[config.mk]
export PLATFORM = ihp-sg13g2
export DESIGN_NAME = phase_sequencer_flat
export DESIGN_NICKNAME = d
export VERILOG_FILES = /design/src/rtl/fsm_proc_pkg.sv /design/src/rtl/phase_sequencer_if.sv /design/src/rtl/phase_decoder.sv /design/src/rtl/phase_sequencer.sv /design/src/flat_wrapper.sv
export SDC_FILE = /design/constraint.sdc
export NUM_CORES = 1
export LEC_CHECK = 0
export BUFFER_PORTS_ARGS = -buffer_cell sg13g2_buf_2
export CAP_MARGIN = 20
export CORE_AREA = 22 22 85 88
export DETAILED_ROUTE_END_ITERATION = 6
export DIE_AREA = 0 0 107 110
export PLACE_DENSITY = 0.79
export SYNTH_ARGS = -nofsm -noshare
export SYNTH_HDL_FRONTEND = slang
export SYNTH_SLANG_ARGS = --single-unit
[constraint.sdc]
create_clock -name clk -period 2.7 [get_ports clk]
set_clock_uncertainty 0.1 [all_clocks]
set_input_delay 0.27 -clock clk [delete_from_list [all_inputs] [get_ports clk]]
set_output_delay 0.27 -clock clk [all_outputs]
set_load 0.01 [all_outputs]
[src/rtl/fsm_proc_pkg.sv]
// Shared types and constants for the processor phase sequencer.
// Also holds the helper that sizes the phase index.
package fsm_proc_pkg;

    typedef enum logic [1:0] {
        IDLE   = 2'd0,
        RUN    = 2'd1,
        HALTED = 2'd2
    } top_state_t;

    // Phase names of the original fixed 4-phase controller
    localparam int FETCH  = 0;
    localparam int DECODE = 1;
    localparam int EXEC   = 2;
    localparam int WRITE  = 3;

    function automatic int phase_width(input int n);
        return (n <= 2) ? 1 : $clog2(n);
    endfunction

endpackage

[src/rtl/phase_sequencer_if.sv]
// Control/status bundle between the instruction decoder, the phase sequencer
// and the datapath.
interface phase_sequencer_if
    import fsm_proc_pkg::*;
#(
    parameter int NUM_PHASES = 4,
    parameter int CNT_W      = 16
) ();
    localparam int PHASE_W = phase_width(NUM_PHASES);

    logic                  run;
    logic                  halt;
    logic                  stall;
    logic                  jump_req;
    logic [PHASE_W-1:0]    jump_phase;
    logic [NUM_PHASES-1:0] phase_onehot;
    logic [PHASE_W-1:0]    phase_idx;
    logic                  busy;
    logic                  cycle_done;
    logic [CNT_W-1:0]      cycle_count;
    logic                  jump_err;

    modport master (
        output run, halt, stall, jump_req, jump_phase,
        input  phase_onehot, phase_idx, busy, cycle_done, cycle_count, jump_err
    );

    modport slave (
        input  run, halt, stall, jump_req, jump_phase,
        output phase_onehot, phase_idx, busy, cycle_done, cycle_count, jump_err
    );
endinterface

[src/rtl/phase_decoder.sv]
// Binary phase index to one-hot enable vector, gated by an enable.
// The datapath also reuses this for its mux selects.
module phase_decoder #(
    parameter int NUM_PHASES = 4,
    parameter int PHASE_W    = 2
) (
    input  logic [PHASE_W-1:0]    idx,
    input  logic                  en,
    output logic [NUM_PHASES-1:0] onehot
);
    always_comb begin
        onehot = '0;
        for (int i = 0; i < NUM_PHASES; i++) begin
            onehot[i] = en && (idx == PHASE_W'(i));
        end
    end
endmodule

[src/rtl/phase_sequencer.sv]
// Steps the processor through NUM_PHASES execution phases with run/halt,
// stall, runtime jump, completed-cycle pulse and cycle counter.
module phase_sequencer
    import fsm_proc_pkg::*;
#(
    parameter int NUM_PHASES = 4,
    parameter int CNT_W      = 16,
    parameter bit AUTO_START = 1'b1
) (
    input  logic clk,
    input  logic rst,
    phase_sequencer_if.slave sif
);
    localparam int PHASE_W = phase_width(NUM_PHASES);
    localparam top_state_t RESET_STATE = AUTO_START ? RUN : IDLE;
    localparam logic [PHASE_W-1:0] LAST_PHASE = PHASE_W'(NUM_PHASES - 1);

    top_state_t         state_q, state_d;
    logic [PHASE_W-1:0] phase_q, phase_d;
    logic               halt_pend_q, halt_pend_d;
    logic               cycle_done_q, cycle_done_d;
    logic [CNT_W-1:0]   cycle_count_q, cycle_count_d;
    logic               jump_err_q, jump_err_d;

    logic [PHASE_W-1:0] next_phase;
    logic               jump_ok;
    logic               in_run;

    always_ff @(posedge clk or posedge rst) begin
        if (rst) begin
            state_q       <= RESET_STATE;
            phase_q       <= '0;
            halt_pend_q   <= 1'b0;
            cycle_done_q  <= 1'b0;
            cycle_count_q <= '0;
            jump_err_q    <= 1'b0;
        end else begin
            state_q       <= state_d;
            phase_q       <= phase_d;
            halt_pend_q   <= halt_pend_d;
            cycle_done_q  <= cycle_done_d;
            cycle_count_q <= cycle_count_d;
            jump_err_q    <= jump_err_d;
        end
    end

    // Widened compare so NUM_PHASES itself fits when it is a power of two
    assign jump_ok = ({1'b0, sif.jump_phase} < (PHASE_W + 1)'(NUM_PHASES));

    always_comb begin
        state_d       = state_q;
        phase_d       = phase_q;
        halt_pend_d   = halt_pend_q;
        cycle_done_d  = 1'b0;
        cycle_count_d = cycle_count_q;
        jump_err_d    = jump_err_q;
        next_phase    = phase_q;

        unique case (state_q)
            RUN: begin
                if (sif.halt) begin
                    halt_pend_d = 1'b1;
                end
                if (!sif.stall) begin
                    if (sif.jump_req && jump_ok) begin
                        next_phase = sif.jump_phase;
                    end else begin
                        if (sif.jump_req) begin
                            jump_err_d = 1'b1;
                        end
                        next_phase = (phase_q == LAST_PHASE) ? '0 : phase_q + 1'b1;
                    end
                    phase_d = next_phase;
                    // Instruction-cycle boundary: count it, and honour any halt request
                    if (next_phase == '0) begin
                        cycle_done_d  = 1'b1;
                        cycle_count_d = cycle_count_q + 1'b1;
                        if (halt_pend_q || sif.halt) begin
                            state_d     = HALTED;
                            halt_pend_d = 1'b0;
                        end
                    end
                end
            end
            default: begin
                halt_pend_d = 1'b0;
                phase_d     = '0;
                if (sif.run && !sif.halt) begin
                    state_d = RUN;
                end
            end
        endcase
    end

    assign in_run = (state_q == RUN);

    phase_decoder #(
        .NUM_PHASES (NUM_PHASES),
        .PHASE_W    (PHASE_W)
    ) u_phase_decoder (
        .idx    (phase_q),
        .en     (in_run),
        .onehot (sif.phase_onehot)
    );

    assign sif.phase_idx   = in_run ? phase_q : '0;
    assign sif.busy        = in_run;
    assign sif.cycle_done  = cycle_done_q;
    assign sif.cycle_count = cycle_count_q;
    assign sif.jump_err    = jump_err_q;
endmodule

[src/flat_wrapper.sv]
// flat-port wrapper written by rule: the top's interface ports become plain ports
module phase_sequencer_flat import fsm_proc_pkg::*;
#(
    parameter int NUM_PHASES = 4,
    parameter int CNT_W      = 16,
    parameter bit AUTO_START = 1'b1
)
  (clk, rst, sif_run, sif_halt, sif_stall, sif_jump_req, sif_jump_phase, sif_phase_onehot, sif_phase_idx, sif_busy, sif_cycle_done, sif_cycle_count, sif_jump_err);
  phase_sequencer_if #(.NUM_PHASES(NUM_PHASES), .CNT_W(CNT_W)) sif_i ();
  input  logic clk;
  input  logic rst;
  input wire logic [$bits(sif_i.run)-1:0] sif_run;
  input wire logic [$bits(sif_i.halt)-1:0] sif_halt;
  input wire logic [$bits(sif_i.stall)-1:0] sif_stall;
  input wire logic [$bits(sif_i.jump_req)-1:0] sif_jump_req;
  input wire logic [$bits(sif_i.jump_phase)-1:0] sif_jump_phase;
  output wire logic [$bits(sif_i.phase_onehot)-1:0] sif_phase_onehot;
  output wire logic [$bits(sif_i.phase_idx)-1:0] sif_phase_idx;
  output wire logic [$bits(sif_i.busy)-1:0] sif_busy;
  output wire logic [$bits(sif_i.cycle_done)-1:0] sif_cycle_done;
  output wire logic [$bits(sif_i.cycle_count)-1:0] sif_cycle_count;
  output wire logic [$bits(sif_i.jump_err)-1:0] sif_jump_err;
  assign sif_i.run = sif_run;
  assign sif_i.halt = sif_halt;
  assign sif_i.stall = sif_stall;
  assign sif_i.jump_req = sif_jump_req;
  assign sif_i.jump_phase = sif_jump_phase;
  assign sif_phase_onehot = sif_i.phase_onehot;
  assign sif_phase_idx = sif_i.phase_idx;
  assign sif_busy = sif_i.busy;
  assign sif_cycle_done = sif_i.cycle_done;
  assign sif_cycle_count = sif_i.cycle_count;
  assign sif_jump_err = sif_i.jump_err;
  phase_sequencer #(.NUM_PHASES(NUM_PHASES), .CNT_W(CNT_W), .AUTO_START(AUTO_START)) u_core (.clk(clk), .rst(rst), .sif(sif_i));
endmodule
Word level (Yosys, flattened, before mapping)
Cells that the tools add are included.
{ "totals": {"register_bits": 22, "output_inout_bits": 25, "input_bits": 8, "elab_cells": 47} }
{ "op_classes": {"n_reduce_logical": 12, "mux": 20, "n_addsub": 2, "bitwise_logic": 1, "n_eq_ne": 7} }
{ "op_table": {"columns": ["op", "count"], "rows": [
  ["$mux 2", 12],
  ["$add 16x1->16 const B", 1],
  ["$mux 1", 8],
  ["$ne 2x2->1 const B", 3],
  ["$logic_and 1x1->1", 5],
  ["$eq 2x1->1 const B", 2],
  ["$eq 2x2->1 const B", 2],
  ["$logic_not 2->1", 2],
  ["$reduce_and 4->1", 1],
  ["$reduce_and 3->1", 1],
  ["$add 2x1->2 const B", 1],
  ["$reduce_bool 2->1", 1],
  ["$logic_not 1->1", 1],
  ["$logic_or 1x1->1", 1],
  ["$not 1->1", 1]
]} }

Logic depth before layout (Yosys ltp)
Gate-level depths: netlist (run 1).
{ "depth": {"depth_word": 9, "depth_mapped": 6, "mapped_depth_nobuf": 4} }

Modules after synthesis
Synthesis (run 1) repeated with hierarchy kept, for this count alone.
{ "hier_totals": {"cells_unflattened": 105, "hier_area_um2": 1925.0} }
{ "modules_own_cells": {"columns": ["module", "instances", "area_each_um2", "seq_area_each_um2", "cells_each"], "rows": [
  ["phase_sequencer", 1, 1863.3, 1077.8, 99],
  ["phase_decoder", 1, 61.7, 0.0, 6]
]} }

Worst setup path before layout (run 1)
OpenSTA, ideal clock, no wires.
{ "synth_timing": {"path_kind": "input to register", "from": "in sif_jump_req", "to": "reg u_core.cycle_count_q[6] (netlist: u_core.sif.cycle_count[6])", "t_arrival_ns": 1.005, "path_buffers": 2, "setup_ns": 0.124, "stages": 6, "t_required_ns": 2.476, "setup_slack_ns": 1.471, "cell_sequence": "nor2b_1 a22oi_1 buf_1 buf_1 nor4_2 xor2_1"} }
{ "synth_between": {"elab_chain_cells": 5} }
{ "synth_lines": {"columns": ["item", "line", "rtl"], "rows": [
  ["start, declared", "flat_wrapper.sv:15", "input wire logic [$bits(sif_i.jump_req)-1:0] sif_jump_req;"],
  ["$mux 2", "phase_sequencer.sv:65", "if (sif.jump_req && jump_ok) begin"],
  ["$mux 2", "phase_sequencer.sv:64", "if (!sif.stall) begin"],
  ["$mux 2", "phase_sequencer.sv:59", "unique case (state_q)"],
  ["$logic_not 2->1", "phase_sequencer.sv:75", "if (next_phase == '0) begin"],
  ["$reduce_and 3->1 (no source line)", null, null],
  ["end signal, assigned", "phase_sequencer.sv:42", "cycle_count_q <= cycle_count_d;"],
  ["end, declared", "phase_sequencer.sv:22", "logic [CNT_W-1:0] cycle_count_q, cycle_count_d;"]
]} }
No other way between the ends. The select of a mux whose other input is x is not followed.
A chain may end at the register's enable or synchronous reset.

Final worst setup path (run 1)
{ "layout_timing": {"from": "reg u_core.state_q[0]", "to": "reg u_core.cycle_count_q[13] (netlist: u_core.sif.cycle_count[13])"} }
{ "layout_between": {"elab_chain_cells": 2} }
{ "layout_lines": {"columns": ["item", "line", "rtl"], "rows": [
  ["start, declared", "phase_sequencer.sv:18", "top_state_t state_q, state_d;"],
  ["start signal, assigned", "phase_sequencer.sv:38", "state_q <= state_d;"],
  ["$eq 2x1->1", "phase_sequencer.sv:59", null],
  ["$reduce_and 3->1 (no source line)", null, null]
]} }
No other way between the ends.

==> impl_results.md, run 1 <==
* Number of nets produced by synthesis at 114
* Number of synthesis warnings at 1
* Number of antenna violations at the first check in global routing at 0
* Part of the Yosys area used for sequential elements at 53.81%
* Library cell contributing the largest single delay on the critical path: nand4_1
* Delay of the slowest cell on the worst path at 330 ps
* Max Clk Rate at 0.6919 GHz
* Global-route wire length before repair at 5767 um
* Final number of max-transition violations at 0
* Max Buffers Root-to-Sink at 2
* Fraction of layout instances using a drive strength above 1 at 29.45%
* Final cell count without fillers at 146
* Via count of the first global-routing pass at 881
* Most common cell after layout, fill and taps aside: buf_2
* Max cap viols at 0
* Cell depth of the worst min-delay path at 1
* ANT nets after route at 0
* Starting Density at 49.57%
* Port bufs at 31
* Max Fanout on Critical Path at 8
* CTS clk-pin slew, worst paths at 70 ps
* Number of cell rows at 17
* Placed Cells incl. Taps at 139
* Synth Instances at 106
* Worst reg2reg setup slack at 1250 ps
* Count of endpoints failing setup in the final report at 0
* Distinct cell type count after synthesis at 24
* Leakage at 0.1186 uW
* Hold path start: u_core.sif.cycle_count[15]$_DFFE_PP0P_
* TritonCTS clock tree: built
* Count of clock tree sinks at 22
* R2R Path Start: u_core.state_q[0]$_DFFE_PP1P_
* Hold Vio Cnt, Final at 0
* Total global-route track usage at 4.672%
* Run status: finished clean
* Global placer's final weighted congestion at 0.4826
* Worst min path class: flip-flop to flip-flop
* Top-Level Pins at 33
* Insertion delay of the later-clocked pin in the worst-skew pair at 200 ps
* Average wire per cell in the routed design at 24.77 um
* Area of the mapped netlist at 2003 sq um
* Cell-by-cell trace of the critical path: nor2_2, nand4_1, buf_1, nor4_1, xor2_1
* Clock buffer count from CTS at 5
* Post-route setup TNS at 0 ps
* Vias per Instance at 5.795
* Routed Metal4 length at 87 um
* Max rail drop VDD at 0.002528 V
* Total die area at 11,770 sq um
* HPWL after DPL at 2893 um
* Via count at 846
* RSZ-0062 raised after global routing: false
* Final Routed Wirelength at 3617 um
* Number of buffers added for setup after CTS at 0
* Post-synthesis to final-layout area growth at 17.21%
* CTS root buf: buf_2
* Required time of the critical path at 2690 ps
* CP startpoint kind: flip-flop
* Worst R2R End: u_core.sif.cycle_count[13]$_DFFE_PP0P_
* Number of well taps at 0
* Top library cells by usage in the layout, fill and taps aside: buf_2, dfrbpq_1, xor2_1
* Antenna diode count at 0
* Worst slew margin at 85.77%
* DR pass1 iterations at 4
* Metal2 routed wirelength after detailed routing at 2079 um
* Number of DRC markers in iteration 0 at 60
* Dominant synthesized flop cell: dfrbpq_1
* Largest net degree at the start of global routing at 9
* Depth of the most critical reg-to-reg path at 5
* Die Y-Extent at 110 um
* Total of hold buffers inserted after clock tree synthesis at 0
* # nets final at 154
* Synth Register Bits at 22
* Arrival time at the worst endpoint at 1430 ps
* H-tree levels at 2
* Mean instance size in the synthesized netlist at 18.90 sq um
* Worst hold endpoint: u_core.sif.cycle_count[15]$_DFFE_PP0P_
* Overall die width at 107 um
* GR Overflow Total at 0
* Path type of the worst setup path: flip-flop to flip-flop
* Overall power at 920.0 uW
* Number of remaining DRC errors at 0
* Kind of end point of the critical path: flip-flop
* Final period demand of the worst path at 1445 ps
* Number of max-fanout violations in the final report at 0
* Share of the clock period used by the worst path after layout at 53.53%
* Area inside the core boundary at 4041 sq um
* Post-cts repair resize count at 0
* Metal3 wire length at 1450 um
* Transition at the pin with the smallest max-transition slack at 356.8 ps
* Pwr per Cell Area at 391.9 nW/um^2
layout make-up:
type                            count  area, sq um
Timing Repair Buffer               37        324.8
Clock inverter                      2        10.89
Inverter                            5        27.22
Fill cell                         212         1693
Clock buffer                        5        45.36
Sequential cell                    22         1078
Multi-Input combinational cell     74        854.6
Tie cell                            1        7.258
Yosys cell counts (2+ instances only):
cell      instances  area share, %
nor2b_1           9            4.1
nand4_1           3            1.6
a22oi_1           2            1.1
nor2_1            6            2.2
xnor2_1           4            2.9
nand3_1           4            1.8
xor2_1           12            8.7
a21o_1            2            1.3
nand2_1           4            1.4
nor4_1            4            2.2
buf_1             3            1.1
inv_1             5            1.4
nor4_2            6            6.5
nor3_1            5            2.3
and3_1            2            1.3
dfrbpq_1         22             54
o21ai_1           2           0.91
and2_1            5            2.3
worst max-delay path: cells and delay by family, from the launching register on:
family        cells  cell delay, ps
xor+xnor          1             140
simple gates      3             620
buf+inv           1             250
flops             1             220
power by group:
group / total [uW] / internal, uW / switching [uW]
Sequential: 586 / 533 / 53.0
Combinational: 225 / 109 / 116
Clock: 109 / 39.3 / 69.6
worst max path at each step:
stage                             startpoint                                endpoint  slack, ps  depth (start not counted)
2_1_floorplan                   sif_jump_req   u_core.sif.cycle_count[6]$_DFFE_PP0P_       1470                          6
3_3_place_gp                    sif_jump_req  u_core.sif.cycle_count[13]$_DFFE_PP0P_       1240                          7
3_5_place_dp                    sif_jump_req  u_core.sif.cycle_count[13]$_DFFE_PP0P_       1170                          7
4_1_cts        u_core.state_q[0]$_DFFE_PP1P_  u_core.sif.cycle_count[13]$_DFFE_PP0P_       1250                          5
5_1_grt        u_core.state_q[0]$_DFFE_PP1P_  u_core.sif.cycle_count[13]$_DFFE_PP0P_       1130                          5
6_report       u_core.state_q[0]$_DFFE_PP1P_  u_core.sif.cycle_count[13]$_DFFE_PP0P_       1250                          5
per-layer routing:
metal / track usage, % / share of wire, % / up-vias
Metal5: 0 / 0 / -
Metal4: 0 / 2.4 / 0
Metal3: 6.624 / 40 / 15
Metal2: 12.75 / 57 / 374
Metal1: - / - / 457
flip-flops by register name (all words and copies together), names as in the netlist:
name	flops
u_core.state_q	2
u_core.sif.cycle_count	16
u_core.halt_pend_q	1
u_core.sif.cycle_done	1
u_core.phase_q	2
logic make-up (layout without fill, tap and decap cells):
group | Yosys count | after routing | synth area share (%)
flip-flops | 22 | 22 | 53.81
buffers and inverters | 9 | 49 | 3.170
AND/OR/NAND/NOR | 50 | 50 | 26.63
AO/OA/AOI/OAI | 8 | 8 | 4.435
XOR/XNOR | 16 | 16 | 11.59
other | 1 | 1 | 0.3623
through the flow:
step,setup WS (ps),instance area [sq um],hold WS [ps],util [%]
after global placement,1241,2292,165.5,56.71
after detailed placement,1170,2292,181.9,56.71
final,1255,2348,195.5,58.11
after global routing,1131,2348,200.4,58.11
after CTS,1250,2348,197.4,58.11
after floorplan,1471,2003,181.1,-
No activity file was read; power rests on OpenSTA's default activity.
==> inputs of run 2 (changes only) <==
CORE_AREA = unset   (was 22 22 85 88)
CORE_MARGIN = 22   (was unset)
CORE_UTILIZATION = 52   (was unset)
DIE_AREA = unset   (was 0 0 107 110)
PLACE_DENSITY = 0.8   (was 0.79)
clock period = 1.4 ns   (was 2.7 ns; I/O delays follow)
==> run 2 against run 1 <==
Clock power grew 88%. Sequential share of layout area is 0.80 points lower. Utilization up 5.7 points. Fmax rose by 11%. Power up 94%. Global-route usage up 0.25 points. Count of clock-buffer cells in the layout did not move. Sequential power is 93% higher. Design area rose by 1.8%.
==> impl_results.md, run 2 (same netlist as run 1, synthesis figures left out) <==
* Number of remaining DRC errors at 0 (unchanged)
* Final period demand of the worst path at 1304 ps (-141.6 ps)
* Fraction of layout instances using a drive strength above 1 at 31.29% (+1.8 points)
* Worst min path class: input pin to flip-flop
* Via count of the first global-routing pass at 870 (-1.2%)
* GR Overflow Total at 0 (unchanged)
* CTS clk-pin slew, worst paths at 60 ps (about the same)
* CTS root buf: buf_2
* DR pass1 iterations at 4 (unchanged)
* Critical path endpoint: u_core.sif.cycle_count[5]$_DFFE_PP0P_
* RSZ-0062 raised after global routing: false
* Required time of the critical path at 1370 ps (-1320 ps)
* Max Buffers Root-to-Sink at 2 (unchanged)
* Starting Density at 53.49% (+3.9 points)
* Leakage at 0.09640 uW (-19%)
* Number of max-fanout violations in the final report at 0 (unchanged)
* Total of hold buffers inserted after clock tree synthesis at 0 (unchanged)
* Number of antenna violations at the first check in global routing at 0 (unchanged)
* Max Fanout on Critical Path at 8 (unchanged)
* Max cap viols at 0 (unchanged)
* Global-route wire length before repair at 5817 um (+0.87%)
* Area inside the core boundary at 3745 sq um (-7.3%)
* Count of clock tree sinks at 22 (unchanged)
* Worst slew margin at 90.30% (+4.5 points)
* Pwr per Cell Area at 746.7 nW/um^2 (+91%)
* Delay of the slowest cell on the worst path at 270 ps (-60 ps)
* Total die area at 11,250 sq um (-4.4%)
* Number of well taps at 0 (unchanged)
* Top-Level Pins at 33 (unchanged)
* ANT nets after route at 0 (unchanged)
* # nets final at 155 (+0.65%)
* Top library cells by usage in the layout, fill and taps aside: buf_2, dfrbpq_1, xor2_1
* Via count at 853 (+0.83%)
* Overall die width at 106.1 um (-0.87%)
* Worst Hold Slack at 80.28 ps (-115.2 ps)
* HPWL after DPL at 3012 um (+4.1%)
* CP startpoint kind: flip-flop
* Antenna diode count at 0 (unchanged)
* Arrival time at the worst endpoint at 1280 ps (-150 ps)
* Final number of max-transition violations at 0 (unchanged)
* Kind of end point of the critical path: flip-flop
* Total global-route track usage at 4.920% (+0.25 points)
* Transition at the pin with the smallest max-transition slack at 243.3 ps (-113.5 ps)
* Cell-by-cell trace of the critical path: nor2b_1, a22oi_1, buf_8, buf_8, nor4_2, xor2_1
* Buf+Inv Stages, Crit Path at 2 (+1)
* Insertion delay of the later-clocked pin in the worst-skew pair at 200 ps (about the same)
* Worst R2R End: u_core.sif.cycle_count[5]$_DFFE_PP0P_
* Path type of the worst setup path: flip-flop to flip-flop
* Library cell contributing the largest single delay on the critical path: dfrbpq_1
* Worst reg2reg setup slack at 100 ps (-1160 ps)
* R2R Path Start: u_core.phase_q[1]$_DFFE_PP0P_
* Die Y-Extent at 106.1 um (-3.6%)
* TritonCTS clock tree: built
* Critical path depth in cells at 6 (+1)
* Number of DRC markers in iteration 0 at 38 (-37%)
* H-tree levels at 2 (unchanged)
* Cell type group with the largest total delay on the critical path: simple AND/OR/NAND/NOR gates
* Vias per Instance at 5.803 (+0.14%)
* Most common cell after layout, fill and taps aside: buf_2
* Largest net degree at the start of global routing at 9 (unchanged)
* Port bufs at 31 (unchanged)
* Worst Setup SP: u_core.phase_q[1]$_DFFE_PP0P_
* Max reg flops at 16 (unchanged)
* Post-synthesis to final-layout area growth at 19.29%
* Depth of the most critical reg-to-reg path at 6 (+1)
* Number of cell rows at 16 (-1)
* Placed Area at 2333 sq um (+1.8%)
* Global placer's final weighted congestion at 0.5056 (+4.8%)
* Post-route design area at 2390 sq um (+1.8%)
* Run status: finished clean
* Max rail drop VDD at 0.004029 V (+59%)
* Final core utilization at 63.81% (+5.7 points)
* Share of the clock period used by the worst path after layout at 93.12% (+40 points)
* Hold Vio Cnt, Final at 0 (unchanged)
* Final Routed Wirelength at 3729 um (+3.1%)
* Count of endpoints failing setup in the final report at 0 (unchanged)
* Average wire per cell in the routed design at 25.37 um (+2.4%)
* Post-cts repair resize count at 0 (unchanged)
* Most used cell along the critical path: buf_8
* Max Clk Rate at 0.7670 GHz (+11%)
* Number of buffers added for setup after CTS at 0 (unchanged)
* Post-route setup TNS at 0 ps (unchanged)
* Clock buffer count from CTS at 5 (unchanged)
## run 2: cell count changes in the layout (fill, tap and decap cells not counted)
cell   delta
buf_8     +2
buf_2     +1
buf_1     -2
## run 2: through the flow
step	std cells	total power [uW]	setup slack (ps)
2_1_floorplan	106	1376	193.8
5_1_grt	147	1868	10.06
6_report	147	1784	96.25
3_3_place_gp	140	1579	188.4
3_5_place_dp	140	1601	126.7
4_1_cts	147	1799	99.93
## run 2: final cells by class
type,instances,area (sq um)
fillers,193,1355
inverters,5,27.22
clock buffers,5,45.36
tie cells,1,7.258
repair buffers,38,366.5
multi-input cells,74,854.6
clock inverters,2,10.89
flip-flops and latches,22,1078
## run 2: worst min-delay path by stage
stage / start / end / depth (start not counted)
2_1_floorplan: u_core.sif.cycle_count[15]$_DFFE_PP0P_ / u_core.sif.cycle_count[15]$_DFFE_PP0P_ / 1
3_3_place_gp: u_core.sif.cycle_count[15]$_DFFE_PP0P_ / u_core.sif.cycle_count[15]$_DFFE_PP0P_ / 1
3_5_place_dp: u_core.sif.cycle_count[15]$_DFFE_PP0P_ / u_core.sif.cycle_count[15]$_DFFE_PP0P_ / 1
4_1_cts: sif_jump_phase[0] / u_core.phase_q[0]$_DFFE_PP0P_ / 3
5_1_grt: sif_jump_phase[0] / u_core.phase_q[0]$_DFFE_PP0P_ / 3
6_report: sif_jump_phase[0] / u_core.phase_q[0]$_DFFE_PP0P_ / 3
## run 2: layer usage
layer | wire [um] | track usage [%]
Metal5 | 0 | 0
Metal4 | 45 | 0.1340
Metal3 | 1548 | 7.406
Metal2 | 2136 | 12.91
## run 2: worst reg2reg max path, stage delays in order (launching register included)
cell and delay [ps]:
dfrbpq_1 270, nor2b_1 150, a22oi_1 170, buf_8 140
buf_8 90, nor4_2 140, xor2_1 130
## run 2: where the power goes
part	switching [uW]	total (uW)	internal, uW
logic	226	447	221
clock network	129	205	75.6
registers	105	1130	1030
==> inputs of run 3 (changes only) <==
RECOVER_POWER = 50   (was unset)
REMOVE_ABC_BUFFERS = 1   (was unset)
==> run 3 against run 2 <==
Sequential power hardly changed. Setup slack improved by 5.4 ps. Wire length is 5.2% lower. Sequential cell count unchanged. Global-route usage decreased by 0.15 points. Register-to-register slack barely moved. Clock power hardly changed. Critical path depth shrank 1. Critical path type unchanged.
==> impl_results.md, run 3 (same netlist as run 1, synthesis figures left out) <==
* Run status: finished clean
* CP startpoint kind: flip-flop
* Post-synthesis to final-layout area growth at 17.30%
* Metal3 wire length at 1526 um (-1.4%)
* Global placer's final weighted congestion at 0.5203 (+2.9%)
* HPWL after DPL at 2883 um (-4.3%)
* Average wire per cell in the routed design at 23.89 um (-5.8%)
* Starting Density at 53.49% (unchanged)
* Arrival time at the worst endpoint at 1270 ps (about the same)
* Largest net degree at the start of global routing at 9 (unchanged)
* Routed Metal4 length at 45 um (unchanged)
* Placed Area at 2315 sq um (-0.78%)
* Number of max-fanout violations in the final report at 0 (unchanged)
* Total global-route track usage at 4.767% (-0.15 points)
* Top-Level Pins at 33 (unchanged)
* Top library cells by usage in the layout, fill and taps aside: buf_2, dfrbpq_1, buf_1
* Die Y-Extent at 106.1 um (unchanged)
* Share of the clock period used by the worst path after layout at 92.74% (-0.38 points)
* Final period demand of the worst path at 1298 ps (-5.362 ps)
* Max Buffers Root-to-Sink at 2 (unchanged)
* Path type of the worst setup path: flip-flop to flip-flop
* H-tree levels at 2 (unchanged)
* Worst slew margin at 85.17% (-5.1 points)
* Overall power at 1760 uW (-1.4%)
* Total die area at 11,250 sq um (unchanged)
* RSZ-0062 raised after global routing: false
* CTS clk-pin slew, worst paths at 70 ps (about the same)
* Transition at the pin with the smallest max-transition slack at 371.9 ps (+128.6 ps)
* Number of antenna violations at the first check in global routing at 0 (unchanged)
* GR Overflow Total at 0 (unchanged)
* Max reg flops at 16 (unchanged)
* Final number of max-transition violations at 0 (unchanged)
* Number of DRC markers in iteration 0 at 33 (-13%)
* Post-cts repair resize count at 0 (unchanged)
* Number of cell rows at 16 (unchanged)
* Worst Hold Slack at 86.35 ps (+6.070 ps)
* Overall die width at 106.1 um (unchanged)
* R2R Path Start: u_core.phase_q[0]$_DFFE_PP0P_
* ANT nets after route at 0 (unchanged)
* Max Fanout on Critical Path at 8 (unchanged)
* Total of hold buffers inserted after clock tree synthesis at 0 (unchanged)
* Number of buffers added for setup after CTS at 0 (unchanged)
* Hold path start: sif_halt
* TritonCTS clock tree: built
* Insertion delay of the later-clocked pin in the worst-skew pair at 190 ps (about the same)
* Hold Vio Cnt, Final at 0 (unchanged)
* Worst Setup SP: u_core.phase_q[0]$_DFFE_PP0P_
* Metal2 routed wirelength after detailed routing at 1964 um (-8.1%)
* Required time of the critical path at 1370 ps (about the same)
* # nets final at 156 (+0.65%)
* Global-route wire length before repair at 5709 um (-1.9%)
* Antenna diode count at 0 (unchanged)
* Count of endpoints failing setup in the final report at 0 (unchanged)
* Fraction of layout instances using a drive strength above 1 at 22.30% (-9.0 points)
* Worst reg2reg setup slack at 100 ps (about the same)
* Final Routed Wirelength at 3536 um (-5.2%)
* CTS root buf: buf_2
* Max Clk Rate at 0.7702 GHz (+0.41%)
* Final core utilization at 62.74% (-1.1 points)
* Max cap viols at 0 (unchanged)
* Most common cell after layout, fill and taps aside: buf_2
* Count of clock tree sinks at 22 (unchanged)
* Number of remaining DRC errors at 0 (unchanged)
* DR pass1 iterations at 4 (unchanged)
* Area inside the core boundary at 3745 sq um (unchanged)
* Via count at 840 (-1.5%)
* Port bufs at 31 (unchanged)
* Top layer used by detailed routing: Metal4
* Via count of the first global-routing pass at 899 (+3.3%)
* Vias per Instance at 5.676 (-2.2%)
* Pwr per Cell Area at 749.1 nW/um^2 (+0.31%)
* Leakage at 0.09872 uW (+2.4%)
* Number of well taps at 0 (unchanged)
* Max rail drop VDD at 0.004023 V (-0.13%)
* Kind of end point of the critical path: flip-flop
* Post-route design area at 2350 sq um (-1.7%)
* Worst min path class: input pin to flip-flop
* Clock buffer count from CTS at 5 (unchanged)
[run 3: cell types whose count changed in the layout (fill, tap and decap cells not counted), sizes merged]
cell / change
buf: +1
[run 3: report_power, final]
| group | internal (uW) | switching [uW] |
|---|---|---|
| Combinational | 207 | 221 |
| Sequential | 1030 | 99.1 |
| Clock | 75.8 | 130 |
[run 3: final timing paths]
path,to,cells after the start
max,u_core.sif.cycle_count[6]$_DFFE_PP0P_,5
min,u_core.halt_pend_q$_DFF_PP0_,3
max reg2reg,u_core.sif.cycle_count[6]$_DFFE_PP0P_,5
min reg2reg,u_core.sif.cycle_count[15]$_DFFE_PP0P_,1
max in group asynchronous,u_core.sif.cycle_count[14]$_DFFE_PP0P_,3
min in group asynchronous,u_core.sif.cycle_count[5]$_DFFE_PP0P_,2
[run 3: layer usage]
metal / GRT usage (%) / vias to the layer above
Metal2: 12.77 / 361
Metal3: 7.077 / 16
Metal4: 0 / 0
Metal5: 0 / -
Metal1: - / 463
[run 3: through the flow]
step | worst slack, ps | setup TNS, ps | std cells
6_report | 101.6 | 0 | 148
5_1_grt | 11.44 | 0 | 148
2_1_floorplan | -103.1 | -711.4 | 102
3_5_place_dp | 115.3 | 0 | 141
4_1_cts | 99.02 | 0 | 148
3_3_place_gp | 185.2 | 0 | 141
[run 3: area by class of cell]
type	count	area, sq um
sequential	22	1078
multi-input combinational	74	854.6
timing repair buffer	39	326.6
clock buffer	5	45.36
clock inverter	2	10.89
inverter	5	27.22
fill	192	1395
tie	1	7.258
[run 3: worst max-delay path, cell delays in order, from the launching register on]
cell and delay [ps]:
dfrbpq_1 270, nor2b_1 130, a22oi_1 220, buf_4 170
nor4_2 160, xor2_1 130
